$ cat src/rtl/rr_priority_arbiter.sv
// Round-robin arbiter with a registered one-hot grant that is held while the owner keeps requesting.
// Optional hold timeout: define ARB_HOLD_TIMEOUT_EN to force rotation after MAX_HOLD cycles when others wait.
module rr_priority_arbiter #(
  parameter int N        = 4,
  parameter int IDX_W    = 2,
  parameter int MAX_HOLD = 8
) (
  input  logic             clk,
  input  logic             rst_n,
  input  logic [N-1:0]     req,
  output logic [N-1:0]     grant,
  output logic [IDX_W-1:0] grant_idx,
  output logic             grant_vld,
  output logic             zero
);

  typedef enum logic {IDLE, BUSY} state_t;

  state_t           state_reg;
  logic [N-1:0]     grant_reg;
  logic [IDX_W-1:0] grant_idx_reg;
  logic [IDX_W-1:0] last_reg;
  logic             grant_vld_reg;

  logic [N-1:0]     search_req;
  logic [N-1:0]     win_onehot;
  logic [IDX_W-1:0] win_idx;
  logic [IDX_W-1:0] cand;
  logic             win_found;
  logic             owner_req;
  logic             hold_expired;
  logic             take;
  logic             release_grant;

  if (N < 2 || IDX_W != $clog2(N) || MAX_HOLD < 1) begin : g_param_check
    $error("rr_priority_arbiter: illegal parameter combination");
  end

  // The current owner is never a candidate while BUSY: either it dropped, or it is being rotated out.
  assign search_req = (state_reg == BUSY) ? (req & ~grant_reg) : req;

  always_comb begin
    win_idx   = '0;
    win_found = 1'b0;
    cand      = '0;
    for (int i = 1; i <= N; i++) begin
      cand = IDX_W'((32'(last_reg) + 32'(i)) % 32'(N));
      if (!win_found && search_req[cand]) begin
        win_found = 1'b1;
        win_idx   = cand;
      end
    end
  end

  for (genvar gi = 0; gi < N; gi++) begin : g_win_onehot
    assign win_onehot[gi] = win_found && (win_idx == IDX_W'(gi));
  end

  assign owner_req     = req[grant_idx_reg];
  assign take          = win_found && ((state_reg == IDLE) || !owner_req || hold_expired);
  assign release_grant = (state_reg == BUSY) && !owner_req && !win_found;

`ifdef ARB_HOLD_TIMEOUT_EN
  localparam int CNT_W = $clog2(MAX_HOLD + 1);
  logic [CNT_W-1:0] hold_cnt_reg;

  assign hold_expired = (state_reg == BUSY) && (hold_cnt_reg == CNT_W'(MAX_HOLD));

  // Counts cycles of the current grant; saturates when nobody else is waiting.
  always_ff @(posedge clk) begin
    if (!rst_n) begin
      hold_cnt_reg <= '0;
    end else if (take) begin
      hold_cnt_reg <= CNT_W'(1);
    end else if (state_reg == BUSY && hold_cnt_reg != CNT_W'(MAX_HOLD)) begin
      hold_cnt_reg <= hold_cnt_reg + CNT_W'(1);
    end
  end
`else
  assign hold_expired = 1'b0;
`endif

  always_ff @(posedge clk) begin
    if (!rst_n) begin
      state_reg     <= IDLE;
      grant_reg     <= '0;
      grant_idx_reg <= '0;
      grant_vld_reg <= 1'b0;
      last_reg      <= IDX_W'(N - 1);
    end else if (take) begin
      state_reg     <= BUSY;
      grant_reg     <= win_onehot;
      grant_idx_reg <= win_idx;
      grant_vld_reg <= 1'b1;
      last_reg      <= win_idx;
    end else if (release_grant) begin
      state_reg     <= IDLE;
      grant_reg     <= '0;
      grant_idx_reg <= '0;
      grant_vld_reg <= 1'b0;
    end
  end

  assign grant     = grant_reg;
  assign grant_idx = grant_idx_reg;
  assign grant_vld = grant_vld_reg;
  assign zero      = ~|req;

endmodule

$ cat config.mk
export PLATFORM = asap7
export DESIGN_NAME = rr_priority_arbiter
export DESIGN_NICKNAME = d
export VERILOG_FILES = /design/src/rtl/rr_priority_arbiter.sv
export SDC_FILE = /design/constraint.sdc
export NUM_CORES = 1
export LEC_CHECK = 0
export BUFFER_PORTS_ARGS = -buffer_cell BUFx2_ASAP7_75t_R
export CORE_MARGIN = 2.5
export CORE_UTILIZATION = 40
export CORNER = BC
export CTS_CLUSTER_SIZE = 24
export DETAILED_ROUTE_END_ITERATION = 8
export PLACE_DENSITY_LB_ADDON = 0.1
export SLEW_MARGIN = 20
export SYNTH_ARGS = -nofsm -noshare
export SYNTH_HDL_FRONTEND = slang
export SYNTH_SLANG_ARGS = --single-unit
$ cat constraint.sdc
# times in ps, capacitances in fF
create_clock -name clk -period 576 [get_ports clk]
set_input_delay 0 -clock clk [delete_from_list [all_inputs] [get_ports clk]]
set_output_delay 0 -clock clk [all_outputs]
set_load 1 [all_outputs]
==> reports/qor.log, run 1 <==
qor: timing.final_max_slew_viol_count 0
qor: synthesis.synth-seq-area-share 0.240
qor: timing.holdWs 5.20 ps
qor: clock_tree.clock_tree_from_tritoncts done
qor: clock_tree.h-tree-depth 1
qor: placement.final_weighted_congestion_of_routability_driven_global_placement 0.480
qor: routing.detail-route-antenna-nets 0
qor: final_layout.drive_above_1_share 0.433
qor: power_and_ir_drop.cellLeakagePower 6.79 nW
qor: clock_tree.clock-sinks 9
qor: timing.tightestPinTransition 97.6 ps
qor: routing.drt-vias-per-instance 6.21
qor: routing.vias 870
qor: job.max-cap-violations 0
qor: routing.detail_route.iter0.violations 33
qor: clock_tree.clk-insertion-delay-late 28 ps
qor: power_and_ir_drop.powerDensity 13,900 mW/mm^2
qor: global_routing.grt_pass1_vias 800
qor: timing.skew 1.43 ps
qor: global_routing.grt_usage 0.0287
qor: setup_path.cp.arrival 265 ps
qor: synthesis.synth_largest_area_cell DFFHQNx1
qor: setup_path.setup.worst_path.end_class register
qor: final_layout.largest_reg_flops 4
qor: routing.routedWlPerCell 1.65 um
qor: synthesis.post-synth-top-area-fraction 0.240
qor: clock_tree.clk_transition_reported_paths 13 ps
qor: synthesis.ys_top_cells_by_area DFFHQNx1 (24%), AOI221x1 (9.3%), AND2x2 (8.8%)
qor: clock_tree.cts-root-to-sink-buffers 2
qor: setup_path.crit_fanout 18
qor: placement.detailed_place_hpwl 194 um
qor: setup_path.critical_path.slowest_cell DFFHQNx1
qor: synthesis.synth.ff_latch_count 9
qor: global_routing.gr-total-overflow 0
qor: timing.min_period_over_period 0.414
qor: timing.setup_viol_count_final 0
qor: timing.achievable-frequency 4.19 GHz
qor: synthesis.synth_warnings 1
qor: timing.fin_tns_setup 0 ps
qor: die.boundaryPins 14
qor: setup_path.worstSetupEndpoint grant[1]$_SDFFE_PN0P_
qor: setup_path.start_kind register
qor: global_routing.grt_start_max_net_pins 19
qor: die.core_area 25.2 sq um
qor: setup_path.critPathMaxStageDelay 78 ps
qor: die.dieArea 105 sq um
qor: routing.totalWireLength 231 um
qor: timing.hold_violations 0
qor: die.initial_standard_cell_utilization_of_the_core 0.434
qor: routing.detail_route.drc_violations 0
qor: setup_path.worst-endpoint-required 602 ps
qor: routing.drt_first_pass_iters 2
qor: setup_path.worstSetupStartpoint last_reg[0]$_SDFFE_PN1P_
qor: die.placementRows 18
qor: synthesis.post_synth_instance_area 10.9 sq um
qor: placement.numPortBuffers 13
qor: setup_path.crit_chain INVx1 -> AO21x1 -> OA211x2 -> OAI22x1 -> AOI221x1 -> AO22x1
qor: final_layout.antenna_cells_inserted 0
qor: setup_path.worst_r2r_endpoint grant[1]$_SDFFE_PN0P_
qor: setup_path.setup_slack_on_the_worst_flop_to_flop_path 338 ps
qor: final_layout.areaGrowthSynthToFinish 15.9%
qor: timing.final_period_minus_worst_setup_slack 238 ps
qor: die.die_w 10.2 um
qor: synthesis.post_synth_inst_count 90
qor: synthesis.average_instance_area_after_synthesis 0.122 sq um
qor: setup_path.reg2reg_depth 6
qor: setup_path.critical_path_class register to register
qor: global_routing.grt_pass1_wl 380 um
qor: die.die_h 10.2 um
qor: synthesis.postSynthNetCount 96
qor: timing.timing.slew.headroom 0.695
qor: timing.rsz0062_at_grt false
qor: setup_path.worst_r2r_startpoint last_reg[0]$_SDFFE_PN1P_
qor: synthesis.synth_cell_type_count 24
qor: power_and_ir_drop.peak_ir_drop_on_the_vdd_network 4240 uV
qor: run_status.run_status finished clean
qor: final_layout.final_nets 111
qor: clock_tree.cts_made_buffers 3
qor: clock_tree.clock-root-buffer BUFx2
qor: hold_path.worst_min_delay_path_class input port to register
per-stage QoR:
step	util	instance area (sq um)	instances	total power [mW]	setup slack (ps)
floorplan	-	10.9	90	0.150	388
global placement	0.488	12.3	135	0.160	337
detailed placement	0.488	12.3	135	0.160	335
CTS	0.503	12.7	140	0.177	339
global route	0.503	12.7	140	0.184	329
finish	0.503	12.7	140	0.176	338
placed cells by master, fill, tap and decap left out, drive strengths merged:
cell type	n
BUF	18
INV	14
AND2	11
DFFHQN	9
AO21	7
OA21	5
OA211	5
NOR2	5
AO32	5
AOI221	5
NAND2	4
OAI21	3
AO221	3
AND3	2
OR2	2
AO22	2
OR4	1
AO211	1
OAI22	1
OR3	1
repair_timing:
| action | 4_1_cts | 5_1_grt |
|---|---|---|
| setup buffers | 0 | 0 |
| endpoints found under the hold margin | 6 | 0 |
| gates resized for setup | 0 | 0 |
| hold buffers | 1 | 0 |
kinds of logic after synthesis:
family	after synthesis	share of synthesized area
buffers and inverters	18	0.116
DFF	9	0.240
and+or+nand+nor	26	0.209
AOI/OAI and AO/OA	37	0.435
cells in the mapped netlist:
library cell  count
INVx1            12
AND2x2           11
DFFHQNx1          9
AO21x1            7
AO32x1            5
AOI221x1          5
NOR2x1            5
OA211x2           5
OA21x2            5
NAND2x1           4
OAI21x1           3
AND3x1            2
AO221x1           2
AO22x1            2
BUFx6f            2
INVx2             2
OR2x2             2
AO211x2           1
AO221x2           1
BUFx12f           1
BUFx2             1
OAI22x1           1
OR3x1             1
OR4x1             1
final cells by class:
| type | instances | area, sq um |
|---|---|---|
| fillers | 154 | 12.5 |
| clock buffers | 4 | 0.292 |
| well taps | 36 | 1.05 |
| flip-flops and latches | 9 | 2.62 |
| repair buffers | 14 | 1.02 |
| inverters | 14 | 0.642 |
| multi-input cells | 63 | 7.04 |
where the power goes:
part | switching (mW) | internal [mW] | leakage, nW | total, mW
sequential | 0.0174 | 0.0404 | 1.41 | 0.0577
clock | 0.00797 | 0.00917 | 0.174 | 0.0171
combinational | 0.0475 | 0.0537 | 5.21 | 0.101
critical path, delay by kind of cell, from the launching register on:
family / cells / cell delay [ps]
AO/OA/AOI/OAI: 5 / 121
buffers and inverters: 1 / 36
flip-flops: 1 / 78
how the worst min path moves through the flow:
stage | from | end | slack, ps | cells after the start
2_1_floorplan | req[2] | zero | 14 | 2
3_3_place_gp | rst_n | state_reg$_SDFFE_PN0P_ | 25 | 2
3_5_place_dp | rst_n | state_reg$_SDFFE_PN0P_ | 25 | 2
4_1_cts | rst_n | state_reg$_SDFFE_PN0P_ | 5 | 3
5_1_grt | rst_n | state_reg$_SDFFE_PN0P_ | 5 | 3
6_report | rst_n | state_reg$_SDFFE_PN0P_ | 5 | 3
metal layers:
metal  wire length (um)  up-vias  track usage
M1                    -      356            -
M2                   96      454       0.0604
M3                  103       49       0.0529
M4                   23       11       0.0135
M5                    9        0       0.0136
M6                    0        0            0
M7                    0        -            0
No activity file was read; power rests on OpenSTA's default activity.
==> inputs of run 2 (changes only) <==
==> constraint.sdc (replaced) <==
# times in ps, capacitances in fF
create_clock -name clk -period 220 [get_ports clk]
set_input_delay 0 -clock clk [delete_from_list [all_inputs] [get_ports clk]]
set_output_delay 0 -clock clk [all_outputs]
set_load 1 [all_outputs]
==> run 2 against run 1 <==
  * Die area unchanged
  * Total power increased to 2.7 times the previous value
  * Core utilization increased by 0.58 points
  * First-iteration DRC count decreased by 55%
  * Flip-flop and latch count unchanged
  * Fmax increased by 17%
  * Global-route usage increased by 0.14 points
  * Sequential share of layout area decreased by 0.24 points
  * Hold slack got worse by 0.72 ps
  * Largest cell class unchanged
==> reports/qor.log, run 2 (synthesis results as in run 1) <==
qor: timing.post-route-worst-setup-slack 16.1 ps [-321 ps]
qor: global_routing.grt_start_max_net_pins 19 [unchanged]
qor: clock_tree.cts-root-to-sink-buffers 2 [unchanged]
qor: routing.drt-vias-per-instance 6.27 [+0.89%]
qor: hold_path.hold_critical_path_endpoint state_reg$_SDFFE_PN0P_
qor: clock_tree.clock_tree_from_tritoncts done
qor: timing.rsz0062_at_grt false
qor: final_layout.ff_latch_area 2.62 sq um [unchanged]
qor: timing.tightestPinTransition 44.8 ps [-52.8 ps]
qor: placement.post-place-cells 136 [+0.74%]
qor: routing.drt_first_pass_iters 2 [unchanged]
qor: routing.routedWlPerCell 1.71 um [+3.6%]
qor: timing.min_period_over_period 0.927 [+0.513]
qor: die.placementRows 18 [unchanged]
qor: placement.numPortBuffers 13 [unchanged]
qor: final_layout.finalCoreUtilization 0.509 [+0.00579]
qor: clock_tree.clk_transition_reported_paths 13 ps [about the same]
qor: routing.vias 884 [+1.6%]
qor: final_layout.final_common_cell BUFx2
qor: final_layout.antenna_cells_inserted 0 [unchanged]
qor: final_layout.areaGrowthSynthToFinish 17.2%
qor: hold_path.worst_min_delay_path_class input port to register
qor: power_and_ir_drop.sw_frac_of_total 0.414 [about the same]
qor: die.initial_standard_cell_utilization_of_the_core 0.434 [unchanged]
qor: routing.detail_route.iter0.violations 15 [-55%]
qor: power_and_ir_drop.int_pwr 0.275 mW [+170%]
qor: die.dieArea 105 sq um [unchanged]
qor: power_and_ir_drop.power.switching 0.195 mW [+170%]
qor: setup_path.worst_r2r_endpoint grant[3]$_SDFFE_PN0P_
qor: global_routing.gr-total-overflow 0 [unchanged]
qor: placement.pre_cts_slack 14.6 ps [-321 ps]
qor: final_layout.layout.cells.most_common_list BUFx2 (18), INVx1 (12), AND2x2 (11), DFFHQNx1 (9), AO21x1 (7)
qor: clock_tree.h-tree-depth 1 [unchanged]
qor: global_routing.grt_pass1_vias 838 [+4.8%]
qor: setup_path.crit_fanout 18 [unchanged]
qor: clock_tree.clock-root-buffer BUFx2
qor: clock_tree.clock-sinks 9 [unchanged]
qor: routing.highest_layer M5
qor: final_layout.final_nets 112 [+0.90%]
qor: routing.totalWireLength 241 um [+4.3%]
qor: job.max-cap-violations 0 [unchanged]
qor: clock_tree.cts_hold_buf 1 [unchanged]
qor: power_and_ir_drop.comb_power_share 0.613 [+0.038]
qor: clock_tree.cts_made_buffers 3 [unchanged]
qor: power_and_ir_drop.peak_ir_drop_on_the_vdd_network 10,900 uV [+160%]
qor: setup_path.critical_path_class register to register
qor: die.die_w 10.2 um [unchanged]
qor: power_and_ir_drop.pwr-share-clk 0.097 [about the same]
qor: timing.setup_viol_count_final 0 [unchanged]
qor: setup_path.setup_slack_on_the_worst_flop_to_flop_path 16 ps [-321 ps]
qor: final_layout.drive_above_1_share 0.438 [+0.00540]
qor: power_and_ir_drop.seqPwrFrac 0.290 [-0.038]
qor: routing.wl_m2 92 um [-4.2%]
qor: clock_tree.postCtsSetupRepairBufs 0 [unchanged]
qor: setup_path.worst_r2r_startpoint last_reg[0]$_SDFFE_PN1P_
qor: placement.final_weighted_congestion_of_routability_driven_global_placement 0.482 [+0.46%]
qor: power_and_ir_drop.cellLeakagePower 6.93 nW [+1.9%]
qor: placement.detailed_place_hpwl 199 um [+2.8%]
qor: setup_path.crit_chain BUFx6f -> INVx1 -> AO21x1 -> OA211x2 -> OAI22x1 -> AOI221x1 -> AO32x1
qor: timing.fin_tns_setup 0 ps [unchanged]
qor: die.boundaryPins 14 [unchanged]
qor: timing.final_max_slew_viol_count 0 [unchanged]
qor: power_and_ir_drop.power.total 0.470 mW [+170%]
qor: final_layout.largest_reg_flops 4 [unchanged]
qor: global_routing.grt_pass1_wl 392 um [+3.2%]
qor: setup_path.worst-endpoint-required 246 ps [-356 ps]
qor: timing.skew 1.57 ps [+0.136 ps]
qor: die.die_h 10.2 um [unchanged]
qor: timing.timing.slew.headroom 0.860 [+0.165]
qor: power_and_ir_drop.powerDensity 36,700 mW/mm^2 [+160%]
qor: setup_path.cp.arrival 230 ps [-35 ps]
qor: final_layout.n_fill_cell 141 [-8.4%]
qor: hold_path.hp-start rst_n
qor: clock_tree.post_cts_resize_count 0 [unchanged]
qor: run_status.run_status finished clean
qor: routing.m3RoutedLength 113 um [+9.7%]
qor: setup_path.setup.worst_path.end_class register
qor: die.core_area 25.2 sq um [unchanged]
qor: setup_path.critical_path.slowest_cell DFFHQNx1
qor: hold_path.worst_hold_path.num_cells 3 [unchanged]
qor: timing.achievable-frequency 4.90 GHz [+17%]
qor: final_layout.multi_input_area 7.04 sq um [unchanged]
qor: final_layout.post_layout_nonfiller_instances 141 [+0.71%]
qor: routing.detail-route-antenna-nets 0 [unchanged]
qor: routing.detail_route.drc_violations 0 [unchanged]
qor: setup_path.start_kind register
qor: global_routing.grt_usage 0.0301 [+0.00143]
qor: setup_path.critPathMaxStageDelay 40 ps [-38 ps]
qor: routing.detailroute.wirelength.m4 27 um [+17%]
qor: timing.hold_violations 0 [unchanged]
qor: clock_tree.clk-insertion-delay-late 29 ps [about the same]
qor: timing.final_period_minus_worst_setup_slack 204 ps [-34.6 ps]
qor: setup_path.reg2reg_depth 7 [+1]
run 2: cell count changes in the layout (fill, tap and decap cells not counted), sizes merged:
| cell | previous run | this run |
|---|---|---|
| BUF | 18 | 19 |
run 2: power groups by stage:
| stage | registers [mW] | logic, mW | clock network [mW] |
|---|---|---|---|
| 3_3_place_gp | 0.139 | 0.288 | 0 |
| 6_report | 0.136 | 0.288 | 0.0456 |
| 4_1_cts | 0.137 | 0.289 | 0.0459 |
| 2_1_floorplan | 0.133 | 0.261 | 0 |
| 3_5_place_dp | 0.139 | 0.287 | 0 |
| 5_1_grt | 0.138 | 0.302 | 0.0496 |
run 2: layout make-up:
class                   instances  area share
inverters                      14      0.0501
repair buffers                 15      0.0910
multi-input cells              63       0.549
flip-flops and latches          9       0.205
clock buffers                   4      0.0228
well taps                      36      0.0819
run 2: critical path: cells and delay by family, from the launching register on:
family / cells / cell delay (ps)
buffers and inverters: 2 / 41
AOI/OAI and AO/OA: 5 / 118
DFF: 1 / 40
run 2: routing by layer:
metal / global-route usage / up-vias
M1: - / 358
M2: 0.0614 / 471
M3: 0.0568 / 44
M4: 0.0162 / 11
M5: 0.0128 / 0
M6: 0 / 0
M7: 0 / -
run 2: metrics by stage:
step,instance area [sq um],hold WS [ps]
after floorplan,10.9,13.5
after global placement,12.5,24.5
after detailed placement,12.5,24.1
after CTS,12.8,4.02
after global routing,12.8,3.56
final,12.8,4.48
run 2: worst max path at each step:
stage               cells past startpoint                        end                      from  slack, ps
floorplan                               7      grant[2]$_SDFFE_PN0P_  last_reg[0]$_SDFFE_PN1P_         32
global placement                        6  grant_idx[0]$_SDFFE_PN0P_    state_reg$_SDFFE_PN0P_         19
detailed placement                      7      grant[1]$_SDFFE_PN0P_  last_reg[0]$_SDFFE_PN1P_         15
CTS                                     7      grant[3]$_SDFFE_PN0P_  last_reg[0]$_SDFFE_PN1P_         19
global route                            7      grant[3]$_SDFFE_PN0P_  last_reg[0]$_SDFFE_PN1P_          9
finish                                  7      grant[3]$_SDFFE_PN0P_  last_reg[0]$_SDFFE_PN1P_         16
==> inputs of run 3 (changes only) <==
--- a/config.mk
+++ b/config.mk
@@ -6,7 +6,7 @@
 export NUM_CORES = 1
 export LEC_CHECK = 0
 export BUFFER_PORTS_ARGS = -buffer_cell BUFx2_ASAP7_75t_R
-export CORE_MARGIN = 2.5
+export CORE_MARGIN = 1.2
 export CORE_UTILIZATION = 40
 export CORNER = BC
 export CTS_CLUSTER_SIZE = 24
==> constraint.sdc (replaced) <==
# times in ps, capacitances in fF
create_clock -name clk -period 220 [get_ports clk]
set_input_delay 0 -clock clk [delete_from_list [all_inputs] [get_ports clk]]
set_output_delay 0 -clock clk [all_outputs]
set_load 5 [all_outputs]
==> run 3 against run 2 <==
  * Sequential power barely moved
  * Combinational power rose by 8.0%
  * Clock power barely moved
  * Fmax rose by 2.0%
  * Non-clock buffer count did not move
  * Register-to-register slack improved by 4 ps
  * Via count rose by 0.11%
==> reports/qor.log, run 3 (synthesis results as in run 1) <==
qor: final_layout.antenna_cells_inserted 0 [unchanged]
qor: timing.skew 1.37 ps [-0.199 ps]
qor: timing.achievable-frequency 5.00 GHz [+2.0%]
qor: clock_tree.clock-root-buffer BUFx2
qor: setup_path.start_kind register
qor: timing.rsz0062_at_grt false
qor: global_routing.grt_start_max_net_pins 19 [unchanged]
qor: clock_tree.clock-sinks 9 [unchanged]
qor: setup_path.worst-endpoint-required 246 ps [about the same]
qor: timing.hold_violations 0 [unchanged]
qor: global_routing.gr-total-overflow 0 [unchanged]
qor: timing.setup_viol_count_final 0 [unchanged]
qor: global_routing.grt_pass1_wl 368 um [-6.1%]
qor: final_layout.finalCoreUtilization 0.509 [unchanged]
qor: run_status.run_status finished clean
qor: die.initial_standard_cell_utilization_of_the_core 0.434 [unchanged]
qor: die.die_w 7.63 um [-25%]
qor: clock_tree.clock_tree_from_tritoncts done
qor: final_layout.final_common_cell BUFx2
qor: power_and_ir_drop.cellLeakagePower 6.93 nW [unchanged]
qor: global_routing.grt_pass1_vias 813 [-3.0%]
qor: routing.detail_route.drc_violations 0 [unchanged]
qor: final_layout.multi_input_area 7.04 sq um [unchanged]
qor: timing.final_max_slew_viol_count 0 [unchanged]
qor: die.die_h 7.63 um [-25%]
qor: timing.min_period_over_period 0.909 [-0.0182]
qor: die.boundaryPins 14 [unchanged]
qor: setup_path.setup_slack_on_the_worst_flop_to_flop_path 20 ps [+4 ps]
qor: clock_tree.h-tree-depth 1 [unchanged]
qor: routing.drt_first_pass_iters 2 [unchanged]
qor: setup_path.cp.arrival 226 ps [-4 ps]
qor: timing.timing.slew.headroom 0.849 [-0.0104]
qor: final_layout.drive_above_1_share 0.438 [unchanged]
qor: job.max-cap-violations 0 [unchanged]
qor: die.placementRows 18 [unchanged]
qor: routing.vias 885 [+0.11%]
qor: hold_path.worst_min_delay_path_class input port to register
qor: power_and_ir_drop.int_pwr 0.276 mW [+0.25%]
qor: power_and_ir_drop.power.total 0.494 mW [+5.2%]
qor: routing.m3RoutedLength 105 um [-7.1%]
qor: setup_path.crit_fanout 18 [unchanged]
qor: clock_tree.postCtsSetupRepairBufs 0 [unchanged]
qor: clock_tree.post_cts_resize_count 0 [unchanged]
qor: power_and_ir_drop.pwr-share-clk 0.092 [-0.005]
qor: routing.totalWireLength 227 um [-5.8%]
qor: power_and_ir_drop.powerDensity 38,600 mW/mm^2 [+5.2%]
qor: routing.drt-vias-per-instance 6.28 [+0.11%]
qor: global_routing.grt_usage 0.0486 [+0.0185]
qor: placement.final_weighted_congestion_of_routability_driven_global_placement 0.473 [-1.9%]
qor: placement.post-place-cells 136 [unchanged]
qor: final_layout.areaGrowthSynthToFinish 17.2% [unchanged]
qor: power_and_ir_drop.seqPwrFrac 0.278 [-0.012]
qor: placement.numPortBuffers 13 [unchanged]
qor: setup_path.critical_path.slowest_cell DFFHQNx1
qor: placement.detailed_place_hpwl 183 um [-8.1%]
qor: routing.wl_m2 95 um [+3.3%]
qor: power_and_ir_drop.sw_frac_of_total 0.442 [+0.0275]
qor: routing.detailroute.wirelength.m4 17 um [-37%]
qor: power_and_ir_drop.peak_ir_drop_on_the_vdd_network 10,700 uV [-1.0%]
qor: timing.tightestPinTransition 48.2 ps [+3.33 ps]
qor: final_layout.ff_latch_area 2.62 sq um [unchanged]
qor: power_and_ir_drop.power.switching 0.218 mW [+12%]
qor: routing.detail_route.iter0.violations 28 [+13]
qor: timing.final_period_minus_worst_setup_slack 200 ps [-4.01 ps]
qor: routing.detail-route-antenna-nets 0 [unchanged]
qor: routing.routedWlPerCell 1.61 um [-5.8%]
qor: clock_tree.cts_made_buffers 3 [unchanged]
qor: clock_tree.cts-root-to-sink-buffers 2 [unchanged]
qor: setup_path.critPathMaxStageDelay 39 ps [about the same]
qor: power_and_ir_drop.comb_power_share 0.630 [+0.017]
qor: final_layout.layout.cells.most_common_list BUFx2 (18), INVx1 (12), AND2x2 (11), DFFHQNx1 (9), AO21x1 (7)
qor: final_layout.n_fill_cell 159 [+13%]
qor: die.core_area 25.2 sq um [unchanged]
qor: final_layout.post_layout_nonfiller_instances 141 [unchanged]
qor: final_layout.final_nets 112 [unchanged]
qor: final_layout.largest_reg_flops 4 [unchanged]
qor: setup_path.critical_path_class register to register
qor: setup_path.setup.worst_path.end_class register
qor: timing.fin_tns_setup 0 ps [unchanged]
qor: setup_path.crit_chain BUFx6f -> INVx1 -> AO21x1 -> OA211x2 -> OAI22x1 -> AOI221x1 -> AO32x1
qor: clock_tree.clk_transition_reported_paths 13 ps [about the same]
qor: clock_tree.clk-insertion-delay-late 28 ps [about the same]
qor: die.dieArea 58.2 sq um [-44%]
qor: timing.holdWs 4.93 ps [+0.445 ps]
## run 3: cell counts in the layout (fill, tap and decap cells not counted)
Identical to the previous run, type by type.
## run 3: power groups by stage
| stage | sequential (mW) | combinational (mW) | clock, mW |
|---|---|---|---|
| after floorplan | 0.133 | 0.285 | 0 |
| after global placement | 0.139 | 0.310 | 0 |
| after detailed placement | 0.140 | 0.310 | 0 |
| after CTS | 0.137 | 0.312 | 0.0463 |
| after global routing | 0.139 | 0.327 | 0.0488 |
| final | 0.138 | 0.311 | 0.0454 |
## run 3: repair_timing
item / 4_1_cts / 5_1_grt
endpoints found under the hold margin: 7 / 0
endpoints found under the setup margin: 0 / 0
hold buffers: 1 / 0
## run 3: area by class of cell
type,instances,share of cell area
clock buffer,4,0.0228
sequential,9,0.205
tap,36,0.0819
multi-input combinational,63,0.549
inverter,14,0.0501
timing repair buffer,15,0.0910
## run 3: worst max-delay path: cells and delay by family (launching register included)
kind / cells / cell delay [ps]
compound gates: 5 / 116
buf+inv: 2 / 40
flops: 1 / 39
## run 3: final timing paths
path | from | to | depth (start not counted)
min reg2reg | grant_idx[0]$_SDFFE_PN0P_ | grant_idx[0]$_SDFFE_PN0P_ | 2
max reg2reg | last_reg[0]$_SDFFE_PN1P_ | grant_idx[0]$_SDFFE_PN0P_ | 7
min | rst_n | state_reg$_SDFFE_PN0P_ | 3
max | last_reg[0]$_SDFFE_PN1P_ | grant_idx[0]$_SDFFE_PN0P_ | 7
## run 3: per-stage QoR
| step | worst slack (ps) | cell area [sq um] |
|---|---|---|
| 2_1_floorplan | 29.5 | 10.9 |
| 3_3_place_gp | 17.9 | 12.5 |
| 4_1_cts | 21.9 | 12.8 |
| 5_1_grt | 11.3 | 12.8 |
| 3_5_place_dp | 18.1 | 12.5 |
| 6_report | 20.1 | 12.8 |
## run 3: metal layers
layer  global-route usage  vias up  part of all wire
M3                 0.0918       49              0.46
M6                      0        0                 0
M7                      0        -                 0
M1                      -      358                 -
M4                 0.0162       10             0.075
M5                 0.0231        0             0.040
M2                  0.107      468              0.42
